$ cat config.mk
export PLATFORM = ihp-sg13g2
export DESIGN_NAME = serial_adder
export DESIGN_NICKNAME = d
export VERILOG_FILES = /design/src/rtl/serial_adder.sv
export SDC_FILE = /design/constraint.sdc
export NUM_CORES = 1
export LEC_CHECK = 0
export ABC_AREA = 0
export BUFFER_PORTS_ARGS = -buffer_cell sg13g2_buf_2
export CAP_MARGIN = 20
export CORE_MARGIN = 20
export CORE_UTILIZATION = 45
export DETAILED_ROUTE_END_ITERATION = 8
export PLACE_DENSITY = 0.65
export SKIP_CTS_REPAIR_TIMING = 1
export SLEW_MARGIN = 15
export SYNTH_ARGS = -nofsm -noshare
export SYNTH_HDL_FRONTEND = slang
export SYNTH_SLANG_ARGS = --single-unit
$ cat constraint.sdc
create_clock -name clk -period 1.2 [get_ports clk]
set_clock_uncertainty 0.15 [all_clocks]
set_input_delay 0.06 -clock clk [delete_from_list [all_inputs] [get_ports clk]]
set_output_delay 0.06 -clock clk [all_outputs]
set_load 0.05 [all_outputs]
$ cat src/rtl/serial_adder.sv
// Bit-serial adder: feeds one operand bit pair per clock, LSB first, through a
// single full_adder and collects the sum bits into a result register.

module full_adder (
  input  logic a,
  input  logic b,
  input  logic cin,
  output logic cout,
  output logic sum
);
  assign sum  = a ^ b ^ cin;
  assign cout = (a & b) | (a & cin) | (b & cin);
endmodule

module serial_adder #(
  parameter int unsigned WIDTH = 8
) (
  input  logic             clk,
  input  logic             rst,
  input  logic             start,
  input  logic [WIDTH-1:0] a,
  input  logic [WIDTH-1:0] b,
  input  logic             cin,
  output logic             busy,
  output logic             done,
  output logic [WIDTH-1:0] sum,
  output logic             cout
);
  localparam int unsigned CW = (WIDTH > 1) ? $clog2(WIDTH) : 1;

  typedef enum logic [1:0] {IDLE, ADD, DONE} state_e;

  state_e           state_q, state_d;
  logic [WIDTH-1:0] a_q, a_d;
  logic [WIDTH-1:0] b_q, b_d;
  logic [WIDTH-1:0] res_q, res_d;
  logic [WIDTH-1:0] sum_q, sum_d;
  logic [CW-1:0]    cnt_q, cnt_d;
  logic             carry_q, carry_d;
  logic             cout_q, cout_d;
  logic             busy_q, busy_d;
  logic             done_q, done_d;

  logic fa_sum;
  logic fa_cout;

  full_adder u_fa (
    .a    (a_q[0]),
    .b    (b_q[0]),
    .cin  (carry_q),
    .cout (fa_cout),
    .sum  (fa_sum)
  );

  // Next-state and datapath; busy/done are precomputed from the next state
  always_comb begin
    state_d = state_q;
    a_d     = a_q;
    b_d     = b_q;
    res_d   = res_q;
    sum_d   = sum_q;
    cnt_d   = cnt_q;
    carry_d = carry_q;
    cout_d  = cout_q;
    busy_d  = 1'b0;
    done_d  = 1'b0;
    case (state_q)
      IDLE: begin
        if (start) begin
          a_d     = a;
          b_d     = b;
          carry_d = cin;
          cnt_d   = '0;
          state_d = ADD;
          busy_d  = 1'b1;
        end
      end
      ADD: begin
        busy_d  = 1'b1;
        a_d     = a_q >> 1;
        b_d     = b_q >> 1;
        res_d   = (res_q >> 1) | (WIDTH'(fa_sum) << (WIDTH - 1));
        carry_d = fa_cout;
        cnt_d   = cnt_q + CW'(1);
        if (cnt_q == CW'(WIDTH - 1)) begin
          sum_d   = res_d;
          cout_d  = fa_cout;
          cnt_d   = '0;
          state_d = DONE;
          busy_d  = 1'b0;
          done_d  = 1'b1;
        end
      end
      DONE: begin
        state_d = IDLE;
      end
      default: begin
        state_d = IDLE;
      end
    endcase
  end

  always_ff @(posedge clk) begin
    if (rst) begin
      state_q <= IDLE;
      a_q     <= '0;
      b_q     <= '0;
      res_q   <= '0;
      sum_q   <= '0;
      cnt_q   <= '0;
      carry_q <= 1'b0;
      cout_q  <= 1'b0;
      busy_q  <= 1'b0;
      done_q  <= 1'b0;
    end else begin
      state_q <= state_d;
      a_q     <= a_d;
      b_q     <= b_d;
      res_q   <= res_d;
      sum_q   <= sum_d;
      cnt_q   <= cnt_d;
      carry_q <= carry_d;
      cout_q  <= cout_d;
      busy_q  <= busy_d;
      done_q  <= done_d;
    end
  end

  assign busy = busy_q;
  assign done = done_q;
  assign sum  = sum_q;
  assign cout = cout_q;

endmodule
* Word level (Yosys, flattened, before mapping) *
Cells that the tools add are included.

storage, ports and cells
  word-level logic and storage cells = 46
  bits in registers = 41

operators by class
  mux-type cells = 16
  add/subtract/negate cells = 1
  equality and inequality tests = 4
  reductions and logical operators = 6
  bitwise logic cells = 9

operators with widths
  kind                   count
  $pmux W8 S2            2
  $mux W8                2
  $or A7 B8 Y8           1
  $mux W3                2
  $pmux W3 S2            1
  $reduce_and A2 Y1      3
  $mux W1                4
  $mux W2                2
  $ne A2 B2 Y1 const B   2
  $pmux W1 S2            2
  $pmux W2 S2            1
  $add A3 B1 Y3 const B  1
  $and A1 B1 Y1          3
  $eq A3 B3 Y1 const B   1
  $eq A2 B1 Y1 const B   1
  $logic_not A2 Y1       1
  $or A1 B1 Y1           2
  $reduce_bool A2 Y1     1
  $reduce_or A2 Y1       1
  $xor A1 B1 Y1          2
  $not A1 Y1             1

* Depth between registers and ports, before layout *
Gate-level depths: netlist (run 1).

  depth in word-level cells = 4
  gate-level depth with buffers = 7

* Modules after synthesis *
A second synthesis (run 1) with hierarchy kept.

second synthesis, totals
  cells, all modules = 211
  area, all modules = 3759.3 um2

by module, submodules not included
  module        times used  cells an instance  area each (um2)
  serial_adder  1           206                3706.7
  full_adder    1           5                  52.6

* Worst setup path after synthesis (run 1) *
OpenSTA, ideal clock, no wires.

  kind = register to register
  start point = reg state_q[0]
  end point = reg sum_q[3] (netlist: sum[3])
  cell stages (with the launch flop) = 7
  clock period less this slack = 1065 ps
  path buffers = 2
  required time = 924 ps
  slack = 135 ps
  setup time = 126 ps
  arrival time = 789 ps
  cell sequence = dfrbpq_1 -> buf_8 -> nor2b_2 -> nand4_1 -> buf_4 -> nand2_1 -> a21oi_1

on the way
  cells in the longest elaborated chain, start to end = 2

ends and longest elaborated chain
  what                                RTL line  RTL
  from (decl)                         33        state_e state_q, state_d;
  from (signal assigned)              116       state_q <= state_d;
  $eq A2 B1 Y1                        67        case (state_q)
  $reduce_and A2 Y1 (no source line)  -
  to (signal assigned)                120       sum_q <= sum_d;
  to (decl)                           37        logic [WIDTH-1:0] sum_q, sum_d;

Every way passes these cells.
A chain may end at the register's enable or synchronous reset.

* Worst setup path in the final report (run 1) *
  start point = reg state_q[0]
  end point = reg b_q[2]

on the way
  cells in the longest elaborated chain, start to end = 3

ends and longest elaborated chain
  what                                                                        RTL line  RTL
  $eq A2 B1 Y1 / $logic_not A2 Y1 (equally long branches)                     67
  $reduce_bool A2 Y1 (no source line) / $ne A2 B2 Y1 (equally long branches)  -
  $reduce_and A2 Y1 (no source line)                                          -
  to (signal assigned)                                                        107       b_q <= '0;
  to (signal assigned)                                                        118       b_q <= b_d;
  to (decl)                                                                   35        logic [WIDTH-1:0] b_q, b_d;

Several ways; a longest one is shown, not always the timed one.

==> run_summary.xml, run 1 <==
<?xml version="1.0" encoding="UTF-8"?>
<metrics>
  <group name="status">
    <metric name="status" unit="">complete, but fails checks</metric>
    <metric name="violated_checks" unit="">hold timing</metric>
  </group>
  <group name="synthesis">
    <metric name="synth_xor_xnor_area_share" unit="">0.00826</metric>
    <metric name="synth_area_leader_cell" unit="">sg13g2_dfrbpq_1</metric>
    <metric name="yosys_register_bits" unit="">40</metric>
    <metric name="syn_area_per_cell" unit="um^2">16.2</metric>
    <metric name="synth_cells" unit="">217</metric>
    <metric name="synth-simple-area-share" unit="">0.228</metric>
    <metric name="yosys_warnings" unit="">1</metric>
    <metric name="netlist.area_leader.share" unit="">0.557</metric>
    <metric name="netlist-cell-type-count" unit="">23</metric>
    <metric name="synthMuxAreaShare" unit="">0.0103</metric>
    <metric name="yosys-top-cells-area" unit="">sg13g2_dfrbpq_1 (56%), sg13g2_nor2_1 (7.8%), sg13g2_nand2_1 (6.6%), sg13g2_a21oi_1 (4.6%), sg13g2_a22oi_1 (3.4%)</metric>
    <metric name="synth_seq_area_share" unit="">0.557</metric>
    <metric name="synth_comb_area_leader" unit="">simple AND/OR/NAND/NOR gates</metric>
    <metric name="synthesis.area" unit="um^2">3520</metric>
    <metric name="synth-compound-area-share" unit="">0.131</metric>
  </group>
  <group name="power_and_ir_drop">
    <metric name="power_density" unit="nW/um^2">610</metric>
    <metric name="vdd.ir_drop.worst" unit="uV">7430</metric>
    <metric name="power.static_leakage" unit="nW">200</metric>
  </group>
  <group name="clock_tree">
    <metric name="cts_made_buffers" unit="">9</metric>
    <metric name="clkSinkCount" unit="">40</metric>
    <metric name="clkTransAtPathRegs" unit="ns">0.04</metric>
    <metric name="tritoncts" unit="">done</metric>
    <metric name="clockRootBuffer" unit="">sg13g2_buf_4</metric>
    <metric name="cts-root-to-sink-buffers" unit="">2</metric>
    <metric name="clk_latency_worst_skew_pair" unit="ns">0.23</metric>
    <metric name="htree_levels" unit="">3</metric>
  </group>
  <group name="floorplan">
    <metric name="die-width" unit="um">128</metric>
    <metric name="tap_cells" unit="">0</metric>
    <metric name="io_pins" unit="">31</metric>
    <metric name="die-area" unit="um^2">16500</metric>
    <metric name="die_height" unit="um">128</metric>
    <metric name="num_rows" unit="">22</metric>
    <metric name="initial_core_utilization" unit="">0.481</metric>
    <metric name="coreArea" unit="um^2">7300</metric>
  </group>
  <group name="sta">
    <metric name="hold-worst-slack" unit="ns">-0.0141</metric>
    <metric name="finalCritPeriodShare" unit="">0.915</metric>
    <metric name="rsz0062_at_grt" unit="">no</metric>
    <metric name="hold_viol" unit="">4</metric>
    <metric name="setup_total_negative_slack" unit="ns">0</metric>
    <metric name="achievable-frequency" unit="GHz">0.911</metric>
    <metric name="worst_slack" unit="ns">0.102</metric>
    <metric name="number_of_setup_violations_in_the_final_report" unit="">0</metric>
    <metric name="post-route-min-period" unit="ns">1.10</metric>
    <metric name="drv_fanout" unit="">0</metric>
    <metric name="max-slew-margin-rel" unit="">0.927</metric>
    <metric name="total_count_of_max_transition_violations_in_the_final_report" unit="">0</metric>
    <metric name="worst_tran_pin_value" unit="ns">0.184</metric>
  </group>
  <group name="layout">
    <metric name="postLayoutCellArea" unit="um^2">4380</metric>
    <metric name="relative_area_change_from_synthesis_to_final_layout" unit="%">24.6</metric>
    <metric name="layout.nets" unit="">333</metric>
    <metric name="instances_no_fill" unit="">311</metric>
    <metric name="most-common-layout-cells" unit="">sg13g2_dfrbpq_1 (40), sg13g2_tiehi (40), sg13g2_nor2_1 (38)</metric>
    <metric name="layout-drive-gt1-share" unit="">0.141</metric>
    <metric name="layout.filler_cells" unit="">407</metric>
    <metric name="num_antenna_cells" unit="">0</metric>
  </group>
  <group name="drt">
    <metric name="metal3_wirelength" unit="mm">2.60</metric>
    <metric name="routed_wl" unit="mm">6.31</metric>
    <metric name="drtPass1Iterations" unit="">4</metric>
    <metric name="initial_drt_markers" unit="">77</metric>
    <metric name="avg_vias_per_cell" unit="">5.19</metric>
    <metric name="metal4_wirelength_from_detailed_routing" unit="um">94</metric>
    <metric name="wl_metal2" unit="mm">3.62</metric>
    <metric name="via_count" unit="">1615</metric>
    <metric name="postRouteAntennaNets" unit="">0</metric>
    <metric name="drc_errors" unit="">0</metric>
    <metric name="drt-wirelength-per-cell" unit="um">20.3</metric>
  </group>
  <group name="grt">
    <metric name="antenna_violations_before_repair" unit="">0</metric>
    <metric name="gr-usage-all-layers" unit="">0.0562</metric>
    <metric name="metal3_usage" unit="">0.0854</metric>
    <metric name="grt_first_pass_wirelength" unit="mm">10.0</metric>
    <metric name="grt.metal2_usage" unit="">0.147</metric>
    <metric name="first_global_vias" unit="">1669</metric>
    <metric name="grt_start_max_net_pins" unit="">9</metric>
    <metric name="grt_remaining_overflow" unit="">0</metric>
    <metric name="grt.busiest_layer" unit="">Metal2</metric>
    <metric name="groute.layer.metal4.usage" unit="">0</metric>
  </group>
  <group name="worst_hold_path">
    <metric name="worst_hold_check_path_type" unit="">in -&gt; reg</metric>
  </group>
  <group name="critical_path">
    <metric name="r2r-start" unit="">state_q[0]</metric>
    <metric name="worst_r2r_endpoint" unit="">b_q[2]</metric>
    <metric name="cp-endpoint" unit="">b_q[2]</metric>
    <metric name="startpoint" unit="">state_q[0]</metric>
    <metric name="worstPathArrival" unit="ns">1.04</metric>
    <metric name="timing.critical_path.required" unit="ns">1.14</metric>
    <metric name="cp_max_fo" unit="">8</metric>
    <metric name="r2r.worst_path.cells" unit="">5</metric>
    <metric name="worst_setup_path_end_kind" unit="">flop</metric>
    <metric name="r2r_slack" unit="ns">0.10</metric>
    <metric name="crit_type" unit="">reg -&gt; reg</metric>
    <metric name="setup.worst_path.start_class" unit="">flop</metric>
  </group>
  <group name="flow_run">
    <metric name="maxCapViolCount" unit="">0</metric>
  </group>
  <group name="placement">
    <metric name="hpwl_after_detailed_placement" unit="mm">4.75</metric>
    <metric name="buffers_added_on_ports" unit="">30</metric>
    <metric name="post-place-ws" unit="ns">0.0902</metric>
    <metric name="place_inst" unit="">293</metric>
    <metric name="final_estimated_routing_congestion_in_global_placement" unit="">0.475</metric>
    <metric name="placedInstanceArea" unit="um^2">4100</metric>
  </group>
</metrics>
==> how the worst min path moves through the flow <==
stage	cells after the start	to	slack (ns)	from
6_report	5	b_q[3]	-0.01	b[3]
5_1_grt	4	a_q[2]	0.0002	start
4_1_cts	2	res_q[3]	-0.15	rst
3_5_place_dp	2	res_q[3]	0.1	rst
3_3_place_gp	2	res_q[3]	0.09	rst
2_1_floorplan	2	a_q[7]	0.02	a[7]
==> sequential cells by signal (all words and copies together) (netlist names) <==
signal and flops:
a_q 8, cout 1, done 1, sum 8, busy 1, res_q 7, b_q 8, cnt_q 3
carry_q 1, state_q 2
==> Yosys cell counts <==
library cell,instances
sg13g2_a21oi_1,18
sg13g2_a221oi_1,8
sg13g2_a22oi_1,11
sg13g2_buf_1,11
sg13g2_buf_2,1
sg13g2_buf_4,3
sg13g2_buf_8,1
sg13g2_dfrbpq_1,40
sg13g2_inv_1,12
sg13g2_mux2_1,2
sg13g2_nand2_1,32
sg13g2_nand2b_1,8
sg13g2_nand3b_1,1
sg13g2_nand4_1,1
sg13g2_nor2_1,38
sg13g2_nor2b_2,1
sg13g2_nor3_1,12
sg13g2_nor3_2,1
sg13g2_o21ai_1,7
sg13g2_or2_1,5
sg13g2_or3_1,1
sg13g2_tiehi,1
sg13g2_xnor2_1,2
==> layout make-up <==
type,count,area [um^2],area share
Clock buffer,9,131,0.0298
Inverter,12,65.3,0.0149
Multi-Input combinational cell,148,1330,0.303
Sequential cell,40,1960,0.447
Tie cell,40,290,0.0663
Timing Repair Buffer,62,606,0.138
==> report_power, final <==
group / internal, mW / switching, mW
logic: 0.0967 / 0.120
clock network: 0.275 / 0.293
registers: 1.87 / 0.0188
==> through the flow <==
step           total power, mW   util
2_1_floorplan             2.04      -
3_3_place_gp              2.10  0.561
3_5_place_dp              2.10  0.561
4_1_cts                   2.67  0.579
5_1_grt                   2.77  0.600
6_report                  2.67  0.600
==> metal layers <==
metal | vias up | part of all wire
Metal1 | 902 | -
Metal2 | 689 | 0.57
Metal5 | - | 0
Metal4 | 0 | 0.015
Metal3 | 24 | 0.41
==> kinds of logic (layout without fill, tap and decap cells) <==
logic type | after synthesis | in the layout
DFF | 40 | 40
and+or+nand+nor | 100 | 100
other | 1 | 40
AOI/OAI and AO/OA | 44 | 44
buffers and inverters | 28 | 83
xor gates and xnor gates | 2 | 2
muxes | 2 | 2
==> worst max-delay path, stage by stage, from the launching register on <==
cell	delay, ns
sg13g2_dfrbpq_1	0.23
sg13g2_buf_1	0.17
sg13g2_buf_1	0.13
sg13g2_nand2b_1	0.10
sg13g2_o21ai_1	0.07
sg13g2_a221oi_1	0.12
Power figures use the tool's default switching activity.
==> run 2: changes to the inputs <==
--- a/config.mk
+++ b/config.mk
@@ -8,10 +8,12 @@
 export ABC_AREA = 0
 export BUFFER_PORTS_ARGS = -buffer_cell sg13g2_buf_2
 export CAP_MARGIN = 20
+export CELL_PAD_IN_SITES_DETAIL_PLACEMENT = 1
+export CELL_PAD_IN_SITES_GLOBAL_PLACEMENT = 1
 export CORE_MARGIN = 20
 export CORE_UTILIZATION = 45
 export DETAILED_ROUTE_END_ITERATION = 8
-export PLACE_DENSITY = 0.65
+export PLACE_DENSITY = 0.79
 export SKIP_CTS_REPAIR_TIMING = 1
 export SLEW_MARGIN = 15
 export SYNTH_ARGS = -nofsm -noshare
==> run 2 against run 1 <==
Against the previous run:
- cell area hardly changed
- clock power is 3% lower
- worst hold slack better by 0.0027 ns
- flip-flop and latch count stayed put
- sequential share of layout area hardly changed
- final cell count stayed put
- global-route usage is 0.58 points higher
- count of clock-buffer cells in the layout stayed put
- largest power group unchanged
- wire length is 10% higher
- the run still ends with hold timing unresolved
==> run_summary.xml, run 2 (synthesis results as in run 1) <==
<?xml version="1.0" encoding="UTF-8"?>
<metrics>
  <group name="critical_path">
    <metric name="cp-endpoint" unit="">b_q[7]</metric>
    <metric name="r2r.worst_path.cells" unit="">5</metric>
    <metric name="timing.critical_path.required" unit="ns">1.15</metric>
    <metric name="timing.critical_path.depth" unit="">7</metric>
    <metric name="worstPathArrival" unit="ns">1.11</metric>
    <metric name="cp_max_fo" unit="">7</metric>
    <metric name="crit_buf_inv" unit="">3</metric>
    <metric name="critPathTopFamily" unit="">buffers and inverters</metric>
    <metric name="worstPathCellList" unit="">dlygate4sd3_1, buf_2, nor2_1, or2_1, buf_2, a22oi_1, nor2_1</metric>
    <metric name="crit_type" unit="">in -&gt; reg</metric>
    <metric name="r2r_slack" unit="ns">0.09</metric>
    <metric name="worst_setup_path_end_kind" unit="">flop</metric>
    <metric name="timing.critical_path.slowest_cell_delay" unit="ns">0.36</metric>
    <metric name="startpoint" unit="">start</metric>
    <metric name="r2r-start" unit="">cnt_q[0]</metric>
    <metric name="worst_r2r_endpoint" unit="">sum[1]</metric>
    <metric name="crit_path_top_delay_cell" unit="">sg13g2_dlygate4sd3_1</metric>
    <metric name="setup.worst_path.start_class" unit="">input pin</metric>
  </group>
  <group name="drt">
    <metric name="drtPass1Iterations" unit="">4</metric>
    <metric name="drt-wirelength-per-cell" unit="um">22.3</metric>
    <metric name="drc_errors" unit="">0</metric>
    <metric name="metal4_wirelength_from_detailed_routing" unit="um">28</metric>
    <metric name="metal3_wirelength" unit="mm">2.87</metric>
    <metric name="via_count" unit="">1627</metric>
    <metric name="routed.top_layer" unit="">Metal4</metric>
    <metric name="avg_vias_per_cell" unit="">5.23</metric>
    <metric name="routed_wl" unit="mm">6.94</metric>
    <metric name="postRouteAntennaNets" unit="">0</metric>
    <metric name="wl_metal2" unit="mm">4.04</metric>
    <metric name="initial_drt_markers" unit="">71</metric>
  </group>
  <group name="floorplan">
    <metric name="tap_cells" unit="">0</metric>
    <metric name="die-area" unit="um^2">16500</metric>
    <metric name="initial_core_utilization" unit="">0.481</metric>
    <metric name="num_rows" unit="">22</metric>
    <metric name="die_height" unit="um">128</metric>
    <metric name="io_pins" unit="">31</metric>
    <metric name="coreArea" unit="um^2">7300</metric>
    <metric name="die-width" unit="um">128</metric>
  </group>
  <group name="power_and_ir_drop">
    <metric name="power_density" unit="nW/um^2">608</metric>
    <metric name="clock_power_share" unit="">0.208</metric>
    <metric name="power.share.switching" unit="">0.160</metric>
    <metric name="cellInternalPower" unit="mW">2.24</metric>
    <metric name="power.combinational.fraction" unit="">0.083</metric>
    <metric name="power.static_leakage" unit="nW">170</metric>
    <metric name="total_power" unit="mW">2.67</metric>
    <metric name="power.switching" unit="uW">426</metric>
    <metric name="seqPwrFrac" unit="">0.709</metric>
    <metric name="vdd.ir_drop.worst" unit="uV">5720</metric>
  </group>
  <group name="layout">
    <metric name="post-route-util" unit="">0.600</metric>
    <metric name="layout-drive-gt1-share" unit="">0.151</metric>
    <metric name="multi_input_area" unit="um^2">1330</metric>
    <metric name="relative_area_change_from_synthesis_to_final_layout" unit="%">24.6</metric>
    <metric name="mostFrequentLayoutCell" unit="">sg13g2_tiehi</metric>
    <metric name="instances_no_fill" unit="">311</metric>
    <metric name="most-common-layout-cells" unit="">sg13g2_tiehi (40), sg13g2_dfrbpq_1 (39), sg13g2_nor2_1 (38)</metric>
    <metric name="layout.filler_cells" unit="">506</metric>
    <metric name="area.sequential" unit="um^2">1960</metric>
    <metric name="num_antenna_cells" unit="">0</metric>
    <metric name="layout.nets" unit="">333</metric>
  </group>
  <group name="sta">
    <metric name="drv_fanout" unit="">0</metric>
    <metric name="setup_total_negative_slack" unit="ns">0</metric>
    <metric name="worst_tran_pin_value" unit="ns">0.197</metric>
    <metric name="hold_viol" unit="">1</metric>
    <metric name="achievable-frequency" unit="GHz">0.861</metric>
    <metric name="number_of_setup_violations_in_the_final_report" unit="">0</metric>
    <metric name="max-slew-margin-rel" unit="">0.921</metric>
    <metric name="total_count_of_max_transition_violations_in_the_final_report" unit="">0</metric>
    <metric name="finalCritPeriodShare" unit="">0.967</metric>
    <metric name="post-route-min-period" unit="ns">1.16</metric>
    <metric name="hold-worst-slack" unit="ns">-0.0113</metric>
  </group>
  <group name="grt">
    <metric name="first_global_vias" unit="">1797</metric>
    <metric name="antenna_violations_before_repair" unit="">0</metric>
    <metric name="grt_start_max_net_pins" unit="">9</metric>
    <metric name="grt_first_pass_wirelength" unit="mm">11.2</metric>
    <metric name="grt_remaining_overflow" unit="">0</metric>
    <metric name="gr-usage-all-layers" unit="">0.0620</metric>
  </group>
  <group name="placement">
    <metric name="buffers_added_on_ports" unit="">30</metric>
    <metric name="place_inst" unit="">295</metric>
    <metric name="final_estimated_routing_congestion_in_global_placement" unit="">0.495</metric>
    <metric name="hpwl_after_detailed_placement" unit="mm">5.46</metric>
  </group>
  <group name="status">
    <metric name="status" unit="">complete, but fails checks</metric>
    <metric name="violated_checks" unit="">hold timing</metric>
  </group>
  <group name="clock_tree">
    <metric name="htree_levels" unit="">3</metric>
    <metric name="cts-root-to-sink-buffers" unit="">2</metric>
    <metric name="clkSinkCount" unit="">40</metric>
    <metric name="tritoncts" unit="">done</metric>
    <metric name="cts_made_buffers" unit="">9</metric>
    <metric name="clk_latency_worst_skew_pair" unit="ns">0.22</metric>
    <metric name="clockRootBuffer" unit="">sg13g2_buf_4</metric>
    <metric name="clkTransAtPathRegs" unit="ns">0.04</metric>
  </group>
  <group name="flow_run">
    <metric name="maxCapViolCount" unit="">0</metric>
  </group>
  <group name="worst_hold_path">
    <metric name="worst_hold_check_path_type" unit="">in -&gt; reg</metric>
  </group>
</metrics>
run 2: worst reg2reg max path, delay by kind of cell, from the launching register on:
kind                   cells  stage delay [ns]
AND/OR/NAND/NOR            3             0.38
flip-flops                 1             0.24
buffers and inverters      1             0.13
AO/OA/AOI/OAI              1             0.08
run 2: power groups by stage:
| stage | registers (mW) | logic (mW) | clock network (mW) |
|---|---|---|---|
| after floorplan | 1.90 | 0.139 | 0 |
| after global placement | 1.91 | 0.201 | 0 |
| after detailed placement | 1.91 | 0.205 | 0 |
| after CTS | 1.89 | 0.207 | 0.576 |
| after global routing | 1.89 | 0.250 | 0.629 |
| final | 1.89 | 0.222 | 0.553 |
run 2: how the worst min path moves through the flow:
stage,from,to,slack (ns),cells after the start
after floorplan,a[7],a_q[7],0.02,2
after global placement,b[7],b_q[7],0.09,3
after detailed placement,a[7],a_q[7],0.1,3
after CTS,a[7],a_q[7],-0.14,3
after global routing,cin,carry_q,0.02,5
final,a[2],a_q[2],-0.01,5
run 2: cell type report:
cell class	instances	share of cell area
clock buffer	9	0.0298
sequential	40	0.448
timing repair buffer	62	0.138
tie	40	0.0663
multi-input combinational	148	0.303
inverter	12	0.0149
run 2: metal layers:
metal / vias up / track usage
Metal5: - / 0
Metal4: 0 / 0
Metal2: 707 / 0.164
Metal3: 10 / 0.0926
Metal1: 910 / -
run 2: through the flow:
step / area [um^2] / worst slack (ns) / hold WS, ns
2_1_floorplan: 3800 / 0.135 / 0.0243
3_3_place_gp: 4130 / 0.131 / 0.0908
3_5_place_dp: 4130 / 0.0623 / 0.0986
4_1_cts: 4260 / 0.0340 / -0.137
5_1_grt: 4380 / -0.0228 / 0.0185
6_report: 4380 / 0.0392 / -0.0113
==> run 3: changes to the inputs <==
--- a/config.mk
+++ b/config.mk
@@ -10,6 +10,7 @@
 export CAP_MARGIN = 20
 export CELL_PAD_IN_SITES_DETAIL_PLACEMENT = 1
 export CELL_PAD_IN_SITES_GLOBAL_PLACEMENT = 1
+export CORE_ASPECT_RATIO = 0.7
 export CORE_MARGIN = 20
 export CORE_UTILIZATION = 45
 export DETAILED_ROUTE_END_ITERATION = 8
==> constraint.sdc (replaced) <==
create_clock -name clk -period 1.2 [get_ports clk]
set_clock_uncertainty 0.15 [all_clocks]
set_input_delay 0.24 -clock clk [delete_from_list [all_inputs] [get_ports clk]]
set_output_delay 0.24 -clock clk [all_outputs]
set_load 0.05 [all_outputs]
==> run 3 against run 2 <==
Against the previous run:
- the flow now finishes without violations
- sequential share of layout area increased by 1.2 points
- total power about the same
- combinational power decreased by 4%
- critical path depth decreased by 2
- clock power increased by 1%
- count of clock-buffer cells in the layout unchanged
- flip-flop and latch count unchanged
- cell area decreased by 2.6%
- via count decreased by 0.98%
- wire length decreased by 2.2%
- largest cell class unchanged
- largest power group unchanged
- highest routed layer unchanged
==> run_summary.xml, run 3 (synthesis results as in run 1) <==
<?xml version="1.0" encoding="UTF-8"?>
<metrics>
  <group name="status">
    <metric name="status" unit="">finished clean</metric>
  </group>
  <group name="floorplan">
    <metric name="die-width" unit="um">146</metric>
    <metric name="io_pins" unit="">31</metric>
    <metric name="coreArea" unit="um^2">7150</metric>
    <metric name="num_rows" unit="">18</metric>
    <metric name="initial_core_utilization" unit="">0.492</metric>
    <metric name="die_height" unit="um">114</metric>
    <metric name="tap_cells" unit="">0</metric>
    <metric name="die-area" unit="um^2">16600</metric>
  </group>
  <group name="critical_path">
    <metric name="timing.critical_path.slowest_cell_delay" unit="ns">0.23</metric>
    <metric name="setup.worst_path.start_class" unit="">flop</metric>
    <metric name="worst_setup_path_end_kind" unit="">flop</metric>
    <metric name="crit_type" unit="">reg -&gt; reg</metric>
    <metric name="worstPathArrival" unit="ns">1.05</metric>
    <metric name="cp_max_fo" unit="">8</metric>
    <metric name="timing.critical_path.required" unit="ns">1.13</metric>
    <metric name="worstPathCellList" unit="">nand2_1, nor3_2, buf_2, nor2_1, nor3_1</metric>
    <metric name="crit_path_top_delay_cell" unit="">sg13g2_dfrbpq_1</metric>
  </group>
  <group name="clock_tree">
    <metric name="htree_levels" unit="">3</metric>
    <metric name="cts_made_buffers" unit="">9</metric>
    <metric name="clockRootBuffer" unit="">sg13g2_buf_4</metric>
    <metric name="clkSinkCount" unit="">40</metric>
    <metric name="cts-root-to-sink-buffers" unit="">2</metric>
    <metric name="clk_latency_worst_skew_pair" unit="ns">0.22</metric>
    <metric name="clkTransAtPathRegs" unit="ns">0.04</metric>
    <metric name="tritoncts" unit="">done</metric>
  </group>
  <group name="drt">
    <metric name="routed_wl" unit="mm">6.79</metric>
    <metric name="postRouteAntennaNets" unit="">0</metric>
    <metric name="drt-wirelength-per-cell" unit="um">22.3</metric>
    <metric name="avg_vias_per_cell" unit="">5.30</metric>
    <metric name="drtPass1Iterations" unit="">4</metric>
    <metric name="via_count" unit="">1611</metric>
    <metric name="initial_drt_markers" unit="">73</metric>
    <metric name="drc_errors" unit="">0</metric>
  </group>
  <group name="worst_hold_path">
    <metric name="worst_hold_check_path_type" unit="">in -&gt; reg</metric>
  </group>
  <group name="sta">
    <metric name="total_count_of_max_transition_violations_in_the_final_report" unit="">0</metric>
    <metric name="post-route-min-period" unit="ns">1.12</metric>
    <metric name="worst_tran_pin_value" unit="ns">0.180</metric>
    <metric name="finalCritPeriodShare" unit="">0.930</metric>
    <metric name="rsz0062_at_grt" unit="">no</metric>
    <metric name="setup_total_negative_slack" unit="ns">0</metric>
    <metric name="drv_fanout" unit="">0</metric>
    <metric name="number_of_setup_violations_in_the_final_report" unit="">0</metric>
    <metric name="hold_viol" unit="">0</metric>
    <metric name="achievable-frequency" unit="GHz">0.896</metric>
    <metric name="max-slew-margin-rel" unit="">0.928</metric>
  </group>
  <group name="placement">
    <metric name="final_estimated_routing_congestion_in_global_placement" unit="">0.474</metric>
    <metric name="buffers_added_on_ports" unit="">30</metric>
    <metric name="hpwl_after_detailed_placement" unit="mm">5.31</metric>
  </group>
  <group name="grt">
    <metric name="grt_remaining_overflow" unit="">0</metric>
    <metric name="antenna_violations_before_repair" unit="">0</metric>
    <metric name="grt_start_max_net_pins" unit="">9</metric>
    <metric name="grt_first_pass_wirelength" unit="mm">11.1</metric>
    <metric name="gr-usage-all-layers" unit="">0.0609</metric>
    <metric name="first_global_vias" unit="">1781</metric>
  </group>
  <group name="power_and_ir_drop">
    <metric name="power_density" unit="nW/um^2">624</metric>
    <metric name="vdd.ir_drop.worst" unit="uV">3240</metric>
    <metric name="power.static_leakage" unit="nW">164</metric>
  </group>
  <group name="layout">
    <metric name="most-common-layout-cells" unit="">sg13g2_tiehi (40), sg13g2_dfrbpq_1 (39), sg13g2_nor2_1 (38)</metric>
    <metric name="relative_area_change_from_synthesis_to_final_layout" unit="%">21.4</metric>
    <metric name="mostFrequentLayoutCell" unit="">sg13g2_tiehi</metric>
    <metric name="num_antenna_cells" unit="">0</metric>
    <metric name="post-route-util" unit="">0.597</metric>
    <metric name="layout.filler_cells" unit="">507</metric>
    <metric name="layout-drive-gt1-share" unit="">0.158</metric>
    <metric name="layout.nets" unit="">326</metric>
  </group>
  <group name="flow_run">
    <metric name="maxCapViolCount" unit="">0</metric>
  </group>
</metrics>
==> run 3: path summary, 6_finish.rpt <==
path,to,depth (start not counted),start,slack (ns)
worst max-delay path,cout,5,cnt_q[0],0.08
worst min-delay path,sum[4],2,rst,0.03
worst max register to register,cout,5,cnt_q[0],0.08
worst min register to register,sum[5],2,sum[5],0.15
==> run 3: critical path: cells and delay by family (launching register included) <==
| family | cells | cell delay (ns) |
|---|---|---|
| buffers and inverters | 1 | 0.16 |
| DFF | 1 | 0.23 |
| and+or+nand+nor | 4 | 0.43 |
==> run 3: final cells by class <==
type / count / area, um^2 / area share
clock buffers: 9 / 131 / 0.0306
inverters: 12 / 65.3 / 0.0153
multi-input cells: 148 / 1330 / 0.311
flip-flops and latches: 40 / 1960 / 0.459
tie cells: 40 / 290 / 0.0680
repair buffers: 55 / 494 / 0.116
==> run 3: per-layer routing <==
layer | vias up | wire length [um] | global-route usage
Metal1 | 891 | - | -
Metal2 | 707 | 3640 | 0.149
Metal3 | 13 | 3080 | 0.101
Metal4 | 0 | 72 | 0
Metal5 | - | 0 | 0
==> run 3: per-stage QoR <==
step	cells	total power, mW	hold WS [ns]	worst slack [ns]	cell area [um^2]
2_1_floorplan	256	2.04	0.123	0.135	3800
3_3_place_gp	295	2.11	0.137	0.115	4140
3_5_place_dp	295	2.12	0.140	0.0807	4140
4_1_cts	304	2.68	0.0279	0.0663	4270
5_1_grt	304	2.77	0.0199	0.00680	4270
6_report	304	2.66	0.0347	0.0842	4270
==> run 3: where the power goes <==
part / total, mW / switching, mW / internal (mW)
registers: 1.89 / 0.0203 / 1.87
logic: 0.214 / 0.126 / 0.0882
clock network: 0.561 / 0.287 / 0.275
total: 2.66 / 0.433 / 2.23
